--- src/rtl/pool_window_scheduler_if.sv ---
// Bus bundle for pool_window_scheduler: control, input-memory read, pooling handshake, output write.
// cycle_count is present only when POOL_CYCLE_CNT_EN is defined.
interface pool_window_scheduler_if #(
    parameter int DATA_W = 16,
    parameter int ADDR_W = 10
);
    logic              start;
    logic              busy;
    logic              done;
    logic              rd_en;
    logic [ADDR_W-1:0] rd_addr;
    logic [DATA_W-1:0] rd_data;
    logic [DATA_W-1:0] win00;
    logic [DATA_W-1:0] win01;
    logic [DATA_W-1:0] win10;
    logic [DATA_W-1:0] win11;
    logic              pool_start;
    logic              pool_finish;
    logic [DATA_W-1:0] pool_result;
    logic              wr_en;
    logic [ADDR_W-1:0] wr_addr;
    logic [DATA_W-1:0] wr_data;
`ifdef POOL_CYCLE_CNT_EN
    logic [31:0]       cycle_count;
`endif

    modport master (
`ifdef POOL_CYCLE_CNT_EN
        output cycle_count,
`endif
        input  start, rd_data, pool_finish, pool_result,
        output busy, done, rd_en, rd_addr, win00, win01, win10, win11,
        output pool_start, wr_en, wr_addr, wr_data
    );

    modport slave (
`ifdef POOL_CYCLE_CNT_EN
        input  cycle_count,
`endif
        output start, rd_data, pool_finish, pool_result,
        input  busy, done, rd_en, rd_addr, win00, win01, win10, win11,
        input  pool_start, wr_en, wr_addr, wr_data
    );
endinterface

--- src/rtl/pool_window_scheduler.sv ---
// Walks 2x2 stride-2 windows row-major: 5-cycle fetch, pool handshake (waits on pool_finish), 1-cycle write.
// Optional busy-cycle counter on cycle_count when POOL_CYCLE_CNT_EN is defined.
module pool_window_scheduler #(
    parameter int DATA_W = 16,
    parameter int IMG_W  = 28,
    parameter int ADDR_W = 10
) (
    input  logic                    clk,
    input  logic                    rst_n,
    pool_window_scheduler_if.master bus
);
    typedef enum logic [2:0] {IDLE, FETCH, POOL, WRITE, DONE} state_t;

    localparam int              HALF     = IMG_W / 2;
    localparam logic [ADDR_W-1:0] COL_LAST = ADDR_W'(HALF - 1);
    localparam logic [ADDR_W-1:0] WIN_LAST = ADDR_W'(HALF * HALF - 1);
    localparam logic [ADDR_W-1:0] ROW_STEP = ADDR_W'(IMG_W);
    localparam logic [ADDR_W-1:0] ONE      = ADDR_W'(1);

    state_t            state;
    logic [2:0]        fcnt;
    logic [ADDR_W-1:0] win_r;
    logic [ADDR_W-1:0] win_c;
    logic [ADDR_W-1:0] out_idx;
    logic [ADDR_W-1:0] rd_addr_q;
    logic [DATA_W-1:0] w00, w01, w10, w11;
    logic [DATA_W-1:0] wr_data_q;
    logic [ADDR_W-1:0] base;

    function automatic logic [ADDR_W-1:0] win_base(input logic [ADDR_W-1:0] r,
                                                   input logic [ADDR_W-1:0] c);
        return ADDR_W'(32'(r) * 32'(IMG_W) * 32'd2 + 32'(c) * 32'd2);
    endfunction

    assign base = win_base(win_r, win_c);

    // rd_addr is registered one step ahead so it lines up with the rd_en decoded from fcnt.
    always_ff @(posedge clk or negedge rst_n) begin
        if (!rst_n) begin
            state     <= IDLE;
            fcnt      <= '0;
            win_r     <= '0;
            win_c     <= '0;
            out_idx   <= '0;
            rd_addr_q <= '0;
            w00       <= '0;
            w01       <= '0;
            w10       <= '0;
            w11       <= '0;
            wr_data_q <= '0;
        end else begin
            case (state)
                IDLE: begin
                    if (bus.start) begin
                        state     <= FETCH;
                        fcnt      <= '0;
                        win_r     <= '0;
                        win_c     <= '0;
                        out_idx   <= '0;
                        rd_addr_q <= '0;
                    end
                end
                FETCH: begin
                    fcnt <= fcnt + 3'd1;
                    case (fcnt)
                        3'd0: rd_addr_q <= base + ONE;
                        3'd1: rd_addr_q <= base + ROW_STEP;
                        3'd2: rd_addr_q <= base + ROW_STEP + ONE;
                        default: ;
                    endcase
                    case (fcnt)
                        3'd1: w00 <= bus.rd_data;
                        3'd2: w01 <= bus.rd_data;
                        3'd3: w10 <= bus.rd_data;
                        3'd4: begin
                            w11   <= bus.rd_data;
                            state <= POOL;
                        end
                        default: ;
                    endcase
                end
                POOL: begin
                    if (bus.pool_finish) begin
                        wr_data_q <= bus.pool_result;
                        state     <= WRITE;
                    end
                end
                WRITE: begin
                    if (out_idx == WIN_LAST) begin
                        state <= DONE;
                    end else begin
                        state   <= FETCH;
                        fcnt    <= '0;
                        out_idx <= out_idx + ONE;
                        if (win_c == COL_LAST) begin
                            win_c     <= '0;
                            win_r     <= win_r + ONE;
                            rd_addr_q <= win_base(win_r + ONE, '0);
                        end else begin
                            win_c     <= win_c + ONE;
                            rd_addr_q <= win_base(win_r, win_c + ONE);
                        end
                    end
                end
                DONE:    state <= IDLE;
                default: state <= IDLE;
            endcase
        end
    end

    assign bus.busy       = (state != IDLE);
    assign bus.done       = (state == DONE);
    assign bus.rd_en      = (state == FETCH) && (fcnt < 3'd4);
    assign bus.pool_start = (state == POOL);
    assign bus.wr_en      = (state == WRITE);
    assign bus.rd_addr    = rd_addr_q;
    assign bus.wr_addr    = out_idx;
    assign bus.wr_data    = wr_data_q;
    assign bus.win00      = w00;
    assign bus.win01      = w01;
    assign bus.win10      = w10;
    assign bus.win11      = w11;

`ifdef POOL_CYCLE_CNT_EN
    logic [31:0] cycle_cnt;

    always_ff @(posedge clk or negedge rst_n) begin
        if (!rst_n) begin
            cycle_cnt <= '0;
        end else if (state == IDLE) begin
            if (bus.start) cycle_cnt <= '0;
        end else begin
            cycle_cnt <= cycle_cnt + 32'd1;
        end
    end

    assign bus.cycle_count = cycle_cnt;
`endif
endmodule

--- src/flat_wrapper.sv ---
// flat-port wrapper written by rule: the top's interface ports become plain ports
module pool_window_scheduler_flat 
#(
    parameter int DATA_W = 16,
    parameter int IMG_W  = 28,
    parameter int ADDR_W = 10
)
  (clk, rst_n, bus_start, bus_rd_data, bus_pool_finish, bus_pool_result, bus_busy, bus_done, bus_rd_en, bus_rd_addr, bus_win00, bus_win01, bus_win10, bus_win11, bus_pool_start, bus_wr_en, bus_wr_addr, bus_wr_data);
  pool_window_scheduler_if #(.DATA_W(DATA_W), .ADDR_W(ADDR_W)) bus_i ();
  input  logic clk;
  input  logic rst_n;
  input wire logic [$bits(bus_i.start)-1:0] bus_start;
  input wire logic [$bits(bus_i.rd_data)-1:0] bus_rd_data;
  input wire logic [$bits(bus_i.pool_finish)-1:0] bus_pool_finish;
  input wire logic [$bits(bus_i.pool_result)-1:0] bus_pool_result;
  output wire logic [$bits(bus_i.busy)-1:0] bus_busy;
  output wire logic [$bits(bus_i.done)-1:0] bus_done;
  output wire logic [$bits(bus_i.rd_en)-1:0] bus_rd_en;
  output wire logic [$bits(bus_i.rd_addr)-1:0] bus_rd_addr;
  output wire logic [$bits(bus_i.win00)-1:0] bus_win00;
  output wire logic [$bits(bus_i.win01)-1:0] bus_win01;
  output wire logic [$bits(bus_i.win10)-1:0] bus_win10;
  output wire logic [$bits(bus_i.win11)-1:0] bus_win11;
  output wire logic [$bits(bus_i.pool_start)-1:0] bus_pool_start;
  output wire logic [$bits(bus_i.wr_en)-1:0] bus_wr_en;
  output wire logic [$bits(bus_i.wr_addr)-1:0] bus_wr_addr;
  output wire logic [$bits(bus_i.wr_data)-1:0] bus_wr_data;
  assign bus_i.start = bus_start;
  assign bus_i.rd_data = bus_rd_data;
  assign bus_i.pool_finish = bus_pool_finish;
  assign bus_i.pool_result = bus_pool_result;
  assign bus_busy = bus_i.busy;
  assign bus_done = bus_i.done;
  assign bus_rd_en = bus_i.rd_en;
  assign bus_rd_addr = bus_i.rd_addr;
  assign bus_win00 = bus_i.win00;
  assign bus_win01 = bus_i.win01;
  assign bus_win10 = bus_i.win10;
  assign bus_win11 = bus_i.win11;
  assign bus_pool_start = bus_i.pool_start;
  assign bus_wr_en = bus_i.wr_en;
  assign bus_wr_addr = bus_i.wr_addr;
  assign bus_wr_data = bus_i.wr_data;
  pool_window_scheduler #(.DATA_W(DATA_W), .IMG_W(IMG_W), .ADDR_W(ADDR_W)) u_core (.clk(clk), .rst_n(rst_n), .bus(bus_i));
endmodule
--- config.mk ---
export PLATFORM = ihp-sg13g2
export DESIGN_NAME = pool_window_scheduler_flat
export DESIGN_NICKNAME = d
export VERILOG_FILES = /design/src/rtl/pool_window_scheduler_if.sv /design/src/rtl/pool_window_scheduler.sv /design/src/flat_wrapper.sv
export SDC_FILE = /design/constraint.sdc
export NUM_CORES = 1
export LEC_CHECK = 0
export ABC_AREA = 1
export BUFFER_PORTS_ARGS = -buffer_cell sg13g2_buf_2
export CORE_UTILIZATION = 57
export CTS_BUF_LIST = sg13g2_buf_8
export DETAILED_ROUTE_END_ITERATION = 12
export GPL_TIMING_DRIVEN = 1
export PLACE_DENSITY = 0.95
export SKIP_CTS_REPAIR_TIMING = 1
export SYNTH_ARGS = -nofsm -noshare
export SYNTH_HDL_FRONTEND = slang
export SYNTH_SLANG_ARGS = --single-unit
--- constraint.sdc ---
create_clock -name clk -period 2.25 [get_ports clk]
set_input_delay 0.1125 -clock clk [delete_from_list [all_inputs] [get_ports clk]]
set_output_delay 0.1125 -clock clk [all_outputs]
set_load 0.01 [all_outputs]
==> results.yml, run 1 <==
outcome:
  status: "finished, violations left"
  violations: "fanout limit"
global_route:
  track_usage: 0.1084
  gr-total-overflow: 0
  grt_pass1_vias: 5682
  grt_pass1_wl_mm: 39.10
  antenna_found_initial: 0
  grt_max_degree: 17
cts:
  htree_levels: 5
  insertion_delay_ps: 300
  clockBufferDepth: 3
  cts_tree: "built"
  cts.sinks: 123
  cts_buffers: 49
  root_buffer: "buf_8"
  clk_pin_slew_ps: 20
power_and_ir_drop:
  vdd_ir_drop_max_mv: 8.551
  power.leakage_nw: 468.4
  powerDensity_mw_per_mm2: 651.8
detailed_routing:
  via_count: 5977
  drtIter0Drc: 425
  ant_nets: 0
  wl_per_cell_um: 28.08
  wl_mm: 27.18
  drtPass1Iterations: 5
  drcViolationCount: 0
  viasPerCell: 6.175
timing:
  hold_viol_final: 0
  period_minus_slack_ps: 1941
  timing.slew.headroom: 0.8367
  rsz0062_at_grt: "false"
  setup-violations-final: 0
  drv_fanout: 1
  drv_slew: 0
  fin_skew_ps: 13.53
  tightest_slew_ps: 409.5
  max_freq_ghz: 0.5151
  fin_setup_tns_ps: 0
  min_period_over_period: 0.8628
floorplanning:
  die_h_um: 177.4
  fp-row-count: 37
  io_pins: 141
  die_area_mm2: 0.03146
  taps: 0
  die_width_um: 177.4
  coreArea_mm2: 0.01987
  initial_core_util: 0.5814
finish:
  drive_gt1_frac: 0.2366
  multi_input_area_mm2: 0.004797
  nets: 1001
  ff_latch_area_mm2: 0.006026
  nFillCells: 846
  diodes: 0
  syn_to_final_growth_pct: 23.70
  postLayoutCoreUtil: 0.7192
synth:
  ys_ff_latch: 123
  syn_area_mm2: 0.01155
  yosys_warnings: 1
  syn_avg_cell_area_um2: 15.63
  syn_nets: 775
  ys_seq_area_frac: 0.5215
  postSynthCellCount: 739
  ys_types: 32
setup_path:
  start_kind: "register"
  critical_path_required_ps: 2420
  path_max_fanout: 7
  critical_path_class: "register to register"
  ff2ff_path_depth: 18
  endpoint_kind: "register"
  critPathArrivalTime_ps: 2110
job:
  drv_cap: 0
placed_design:
  place_congestion: 0.5574
  port_buffers: 140
  dpl.hpwl_mm: 18.88
hold_path:
  hp-class: "primary input to register"
  whs_path_depth: 2
-- metrics by stage --
step | area [um2] | power [W] | instances | hold slack [ps] | worst slack [ps]
2_1_floorplan | 11550 | 0.005745 | 739 | 209.5 | 626.5
3_3_place_gp | 12860 | 0.006705 | 899 | 276.2 | 438.8
3_5_place_dp | 12860 | 0.006812 | 899 | 281.8 | 349.0
4_1_cts | 14050 | 0.009231 | 953 | -4.511 | 327.4
5_1_grt | 14290 | 0.009700 | 968 | 9.074 | 117.9
6_report | 14290 | 0.009316 | 968 | 40.09 | 308.6
-- cell usage after synthesis, drive strengths merged --
| cell type | count | share of area |
|---|---|---|
| nand2 | 174 | 0.11 |
| dfrbpq | 123 | 0.52 |
| o21ai | 103 | 0.081 |
| inv | 76 | 0.036 |
| nor2 | 56 | 0.039 |
| a21oi | 35 | 0.029 |
| xnor2 | 31 | 0.039 |
| buf | 28 | 0.027 |
| nand3 | 22 | 0.017 |
| nor3 | 19 | 0.016 |
| mux2 | 16 | 0.025 |
| xor2 | 11 | 0.014 |
| nand2b | 10 | 0.0079 |
| nor2b | 8 | 0.0069 |
| a21o | 7 | 0.0077 |
| nand4 | 5 | 0.0047 |
| and2 | 4 | 0.0031 |
| and3 | 3 | 0.0033 |
| nor4 | 3 | 0.0028 |
| a22oi | 2 | 0.0019 |
| or2 | 2 | 0.0017 |
| nand3b | 1 | 0.0011 |
-- state kept, by name (all words and copies together), names as in the netlist --
signal	flops
u_core.bus.win01	16
u_core.fcnt	3
u_core.win_c	10
u_core.bus.wr_addr	10
u_core.bus.rd_addr	10
u_core.win_r	7
u_core.bus.wr_data	16
u_core.bus.win00	16
u_core.bus.win10	16
u_core.bus.win11	16
u_core.state	3
-- where the power goes --
part	internal, W	switching (W)
clock network	0.00160	0.000777
registers	0.00416	0.000370
logic	0.000963	0.00145
total	0.00672	0.00260
-- cell type report --
type	instances	area share
flip-flops and latches	123	0.4216
multi-input cells	512	0.3357
repair buffers	203	0.1306
clock buffers	49	0.08087
inverters	76	0.02933
clock inverters	5	0.001904
-- layer usage --
metal   share of wire  track usage  wire length (um)
Metal2           0.55       0.2936             14910
Metal3           0.39       0.1533             10530
Metal4          0.064     0.002442              1737
Metal5              0            0                 0
-- path summary, 6_finish.rpt --
path	startpoint	to	slack, ps
worst max-delay path	u_core.win_r[1]	u_core.bus.rd_addr[9]	310
worst min-delay path	bus_pool_result[0]	u_core.bus.wr_data[0]	40
worst max register to register	u_core.win_r[1]	u_core.bus.rd_addr[9]	310
worst min register to register	u_core.bus.win01[1]	u_core.bus.win01[1]	280
max in group asynchronous	rst_n	u_core.bus.wr_data[0]	1420
min in group asynchronous	rst_n	u_core.bus.win10[3]	250
-- kinds of logic after synthesis --
family / Yosys count / share of synthesized area
xor+xnor: 42 / 0.05276
compound gates: 147 / 0.1193
flops: 123 / 0.5215
simple gates: 307 / 0.2180
mux: 16 / 0.02513
buf+inv: 104 / 0.06329
-- worst max-delay path, cell delays in order (launching register included) --
cell and delay, ps:
dfrbpq_1 260, buf_1 150, nand3_1 190, nand2_1 150, nand2_1 70, nand2_1 70
xnor2_1 140, nand2_1 110, nand2_2 50, nand2_1 70, nand2_2 50, nand2_1 60
nand2_2 50, nand2_1 60, nand3_1 50, nand3_1 90, nand2_1 50, nand2_1 70
a21oi_2 70
-- placed cells by master, fill, tap and decap left out, drive strengths merged --
cell,Yosys,layout
nand3,22,22
and3,3,3
nand4,5,5
or2,2,2
a21oi,35,35
nand3b,1,1
xor2,11,11
a22oi,2,2
buf,28,237
nor2,56,56
nor3,19,19
dfrbpq,123,123
o21ai,103,103
xnor2,31,31
and2,4,4
mux2,16,16
nand2b,10,10
inv,76,81
nor4,3,3
a21o,7,7
nand2,174,174
dlygate4sd3,0,15
nor2b,8,8
(Power assumes the default switching activity.)
==> run 2: changes to the inputs <==
- CORE_ASPECT_RATIO: default -> 1.25
- CORE_UTILIZATION: 57 -> 61
- clock period: 2.25 -> 2.4 ns (I/O delays scaled with it)
==> results.yml, run 2 (synthesized netlist as in run 1, its figures left out) <==
floorplanning:
  io_pins: 141
  coreArea_mm2: 0.01851
  die_width_um: 158.1
  taps: 0
  die_h_um: 188.9
  fp-row-count: 40
  die_area_mm2: 0.02986
  initial_core_util: 0.6243
placed_design:
  placed_area_mm2: 0.01287
  dpl.hpwl_mm: 18.50
  port_buffers: 140
  place_congestion: 0.5897
finish:
  final_cell_mix: "nand2_1, buf_2, dfrbpq_1, o21ai_1, inv_1"
  final_common_cell: "nand2_1"
  syn_to_final_growth_pct: 22.32
  drive_gt1_frac: 0.2367
  diodes: 0
  fin_area_mm2: 0.01413
  nets: 992
timing:
  min_period_over_period: 0.7972
  setup-violations-final: 0
  drv_slew: 0
  timing.slew.headroom: 0.8478
  drv_fanout: 1
  tightest_slew_ps: 381.6
  rsz0062_at_grt: "false"
  hold_viol_final: 0
  fin_setup_tns_ps: 0
  period_minus_slack_ps: 1913
  worst_hold_slack_ps: 20.50
  fin_skew_ps: 6.475
  max_freq_ghz: 0.5227
power_and_ir_drop:
  power_frac_comb: 0.257
  total_power_w: 0.008711
  switching_power_w: 0.002423
  vdd_ir_drop_max_mv: 10.09
  clkPwrFrac: 0.255
  power.share.sequential: 0.488
  powerDensity_mw_per_mm2: 616.4
  power.leakage_nw: 392.0
  p_int_w: 0.006287
  p_sw_frac: 0.2782
global_route:
  antenna_found_initial: 0
  grtUsagemetal2: 0.3254
  use_metal3: 0.1632
  grtUsagemetal4: 0.007616
  grt_pass1_wl_mm: 40.70
  grt_max_degree: 17
  gr-total-overflow: 0
  top_usage_layer: "Metal2"
  track_usage: 0.1202
  grt_pass1_vias: 5728
cts:
  cts_buffers: 49
  htree_levels: 5
  cts_tree: "built"
  cts.sinks: 123
  clk_pin_slew_ps: 20
  root_buffer: "buf_8"
  clockBufferDepth: 3
  insertion_delay_ps: 300
detailed_routing:
  wl_mm: 26.62
  wl_per_cell_um: 27.76
  viasPerCell: 6.324
  drcViolationCount: 0
  drtIter0Drc: 559
  ant_nets: 0
  drtPass1Iterations: 5
  via_count: 6065
setup_path:
  crit_path_frequent_cell: "nand2_1"
  path_delay_family: "simple AND/OR/NAND/NOR gates"
  crit_slowest_cell: "dfrbpq_1"
  critPathArrivalTime_ps: 2090
  path_max_fanout: 7
  max_stage_delay_ps: 290
  critical_path_class: "register to register"
  critical_path_required_ps: 2570
  endpoint_kind: "register"
  cp_cell_sequence: "nand3_1 -> nand2_1 -> nand2_1 -> nand2_1 -> xnor2_1 -> nand2_1 -> nand2_2 -> nand2_1 -> nand2_2 -> nand2_1 -> nand2_2 -> nand2_1 -> nand3_1 -> nand3_1 -> nand2_1 -> nand2_1 -> a21oi_2"
  start_kind: "register"
  worst-path-buf-inv: 0
outcome:
  violations: "fanout limit"
  status: "finished, violations left"
job:
  drv_cap: 0
hold_path:
  hp-class: "primary input to register"
## run 2: layer usage
layer / vias up / part of all wire / wire, um
Metal5: - / 0.0018 / 49
Metal2: 2784 / 0.54 / 14380
Metal1: 2935 / - / -
Metal3: 340 / 0.38 / 10100
Metal4: 6 / 0.078 / 2088
## run 2: area by class of cell
| cell class | instances | area [um2] |
|---|---|---|
| repair buffers | 194 | 1707 |
| clock buffers | 49 | 1156 |
| multi-input cells | 512 | 4797 |
| clock inverters | 5 | 27.22 |
| fillers | 729 | 4375 |
| inverters | 76 | 419.1 |
| flip-flops and latches | 123 | 6026 |
## run 2: worst paths after layout
check                                startpoint  cells after the start  slack, ps                     end
setup / recovery                u_core.win_r[2]                     17        490   u_core.bus.rd_addr[9]
min in group asynchronous                 rst_n                      1         60     u_core.bus.win01[5]
setup reg to reg                u_core.win_r[2]                     17        490   u_core.bus.rd_addr[9]
max in group asynchronous                 rst_n                      4       1510         u_core.win_r[5]
hold reg to reg            u_core.bus.win10[14]                      2        290    u_core.bus.win10[14]
hold / removal              bus_pool_result[10]                      2         20  u_core.bus.wr_data[10]
## run 2: metrics by stage
stage	instances	utilization	setup WS, ps
floorplan	739	-	776.5
global placement	900	0.6953	641.8
detailed placement	900	0.6953	539.4
CTS	954	0.7592	521.8
global route	959	0.7636	313.1
finish	959	0.7636	486.8
## run 2: power by group through the flow
| stage | combinational (W) | clock [W] | sequential [W] |
|---|---|---|---|
| 6_report | 0.00224 | 0.00222 | 0.00425 |
| 5_1_grt | 0.00244 | 0.00232 | 0.00431 |
| 4_1_cts | 0.00222 | 0.00222 | 0.00425 |
| 3_5_place_dp | 0.00214 | 0 | 0.00422 |
| 3_3_place_gp | 0.00206 | 0 | 0.00421 |
| 2_1_floorplan | 0.00111 | 0 | 0.00428 |
==> run 3: changes to the inputs <==
- CORE_UTILIZATION: 61 -> 51
- PLACE_DENSITY: 0.95 -> 0.91
- clock period: 2.4 -> 1.7 ns (I/O delays scaled with it)
==> results.yml, run 3 (synthesized netlist as in run 1, its figures left out) <==
setup_path:
  critical_path_required_ps: 1870
  cp_cell_sequence: "inv_2 -> nor2_1 -> nand2_1 -> nor2_2 -> inv_1 -> nand2_2 -> inv_1 -> nand2b_1 -> inv_2 -> nor2_2 -> nor2_2 -> nand2_2 -> nor2b_2 -> nand2_2 -> nor3_2 -> and3_1 -> nor3_2"
  endpoint_kind: "register"
  worst-path-buf-inv: 4
  rrSetupSlack_ps: -40
  critical_path_class: "register to register"
  max_stage_delay_ps: 210
  start_kind: "register"
  r2r_start: "u_core.state[1]"
  path_delay_family: "simple AND/OR/NAND/NOR gates"
  critPathArrivalTime_ps: 1920
  rr_endpoint: "u_core.bus.wr_addr[8]"
  path_max_fanout: 5
  crit_slowest_cell: "dfrbpq_1"
  ff2ff_path_depth: 17
placed_design:
  place_congestion: 0.6017
  dpl_worst_slack_ps: -36.48
  port_buffers: 140
  dpl.hpwl_mm: 18.86
detailed_routing:
  drtIter0Drc: 555
  wirelength_metal2_mm: 16.02
  viasPerCell: 6.441
  wl_mm: 31.00
  metal3_length_mm: 11.79
  drtPass1Iterations: 5
  ant_nets: 0
  via_count: 6628
  highest_layer: "Metal5"
  wl_per_cell_um: 30.13
  dr_wl_metal4_mm: 3.148
  drcViolationCount: 0
global_route:
  grt_max_degree: 17
  antenna_found_initial: 0
  track_usage: 0.1089
  gr-total-overflow: 0
  grt_pass1_wl_mm: 42.85
  grt_pass1_vias: 6159
power_and_ir_drop:
  power.leakage_nw: 598.8
  total_power_w: 0.01277
  powerDensity_mw_per_mm2: 854.1
  vdd_ir_drop_max_mv: 7.714
floorplanning:
  taps: 0
  coreArea_mm2: 0.02227
  die_h_um: 203.3
  die_width_um: 169.6
  die_area_mm2: 0.03448
  io_pins: 141
  initial_core_util: 0.5187
  fp-row-count: 44
finish:
  final_common_cell: "buf_2"
  drive_gt1_frac: 0.2711
  final_cell_mix: "buf_2, nand2_1, dfrbpq_1, o21ai_1, buf_1"
  syn_to_final_growth_pct: 29.38
  nets: 1062
  diodes: 0
cts:
  clk_pin_slew_ps: 30
  htree_levels: 5
  cts_buffers: 49
  clockBufferDepth: 3
  cts.sinks: 123
  root_buffer: "buf_8"
  cts_tree: "built"
  insertion_delay_ps: 300
timing:
  hold_viol_final: 0
  period_minus_slack_ps: 1745
  drv_fanout: 1
  fin_skew_ps: 8.115
  timing.slew.headroom: 0.8737
  max_freq_ghz: 0.5732
  worst_hold_slack_ps: 32.29
  timing.final.ws_setup_ps: -44.54
  drv_slew: 0
  setup-violations-final: 3
  tightest_slew_ps: 316.6
  min_period_over_period: 1.026
  fin_setup_tns_ps: -85.48
  rsz0062_at_grt: "true"
hold_path:
  whs_path_depth: 3
  hp-class: "primary input to register"
  worst_hold_path.endpoint: "u_core.bus.win11[5]"
  min_from: "bus_rd_data[5]"
outcome:
  violations: "fanout limit, setup timing"
  status: "finished, violations left"
job:
  drv_cap: 0
## run 3: changes by cell type in the layout (fill, tap and decap cells not counted), sizes merged
cell,before,now
buf,238,297
dlygate4sd3,5,16
## run 3: layout make-up
| cell class | instances | area (um2) |
|---|---|---|
| fill | 936 | 7325 |
| sequential | 123 | 6046 |
| multi-input combinational | 512 | 4930 |
| inverter | 76 | 424.6 |
| clock inverter | 5 | 27.22 |
| clock buffer | 49 | 1156 |
| timing repair buffer | 264 | 2366 |
## run 3: worst min-delay path, delay by kind of cell
kind / cells / cell delay (ps)
compound gates: 1 / 80
buf+inv: 2 / 140
## run 3: metal layers
| metal | up-vias | global-route usage |
|---|---|---|
| Metal2 | 3138 | 0.2875 |
| Metal3 | 411 | 0.1522 |
| Metal5 | - | 0 |
| Metal1 | 3071 | - |
| Metal4 | 8 | 0.01089 |
## run 3: metrics by stage
stage | instance area [um2] | utilization | std cells
final | 14950 | 0.6711 | 1029
after floorplan | 11550 | - | 739
after global routing | 14950 | 0.6711 | 1029
after detailed placement | 13160 | 0.5909 | 937
after CTS | 14340 | 0.6440 | 991
after global placement | 13160 | 0.5909 | 937
## run 3: how the worst max path moves through the flow
stage                           from                    end  cells past startpoint  slack [ps]
2_1_floorplan        u_core.win_r[1]  u_core.bus.rd_addr[9]                     15          80
3_3_place_gp         u_core.win_r[1]  u_core.bus.rd_addr[9]                     15          50
3_5_place_dp         u_core.win_r[1]  u_core.bus.rd_addr[9]                     18         -40
4_1_cts              u_core.win_r[1]  u_core.bus.rd_addr[9]                     18         -50
5_1_grt        u_core.bus.wr_addr[4]  u_core.bus.wr_addr[7]                     16        -150
6_report             u_core.state[1]  u_core.bus.wr_addr[8]                     17         -40
## run 3: where the power goes
| group | internal (W) | switching [W] |
|---|---|---|
| clock network | 0.00211 | 0.00108 |
| registers | 0.00551 | 0.000539 |
| logic | 0.00138 | 0.00215 |
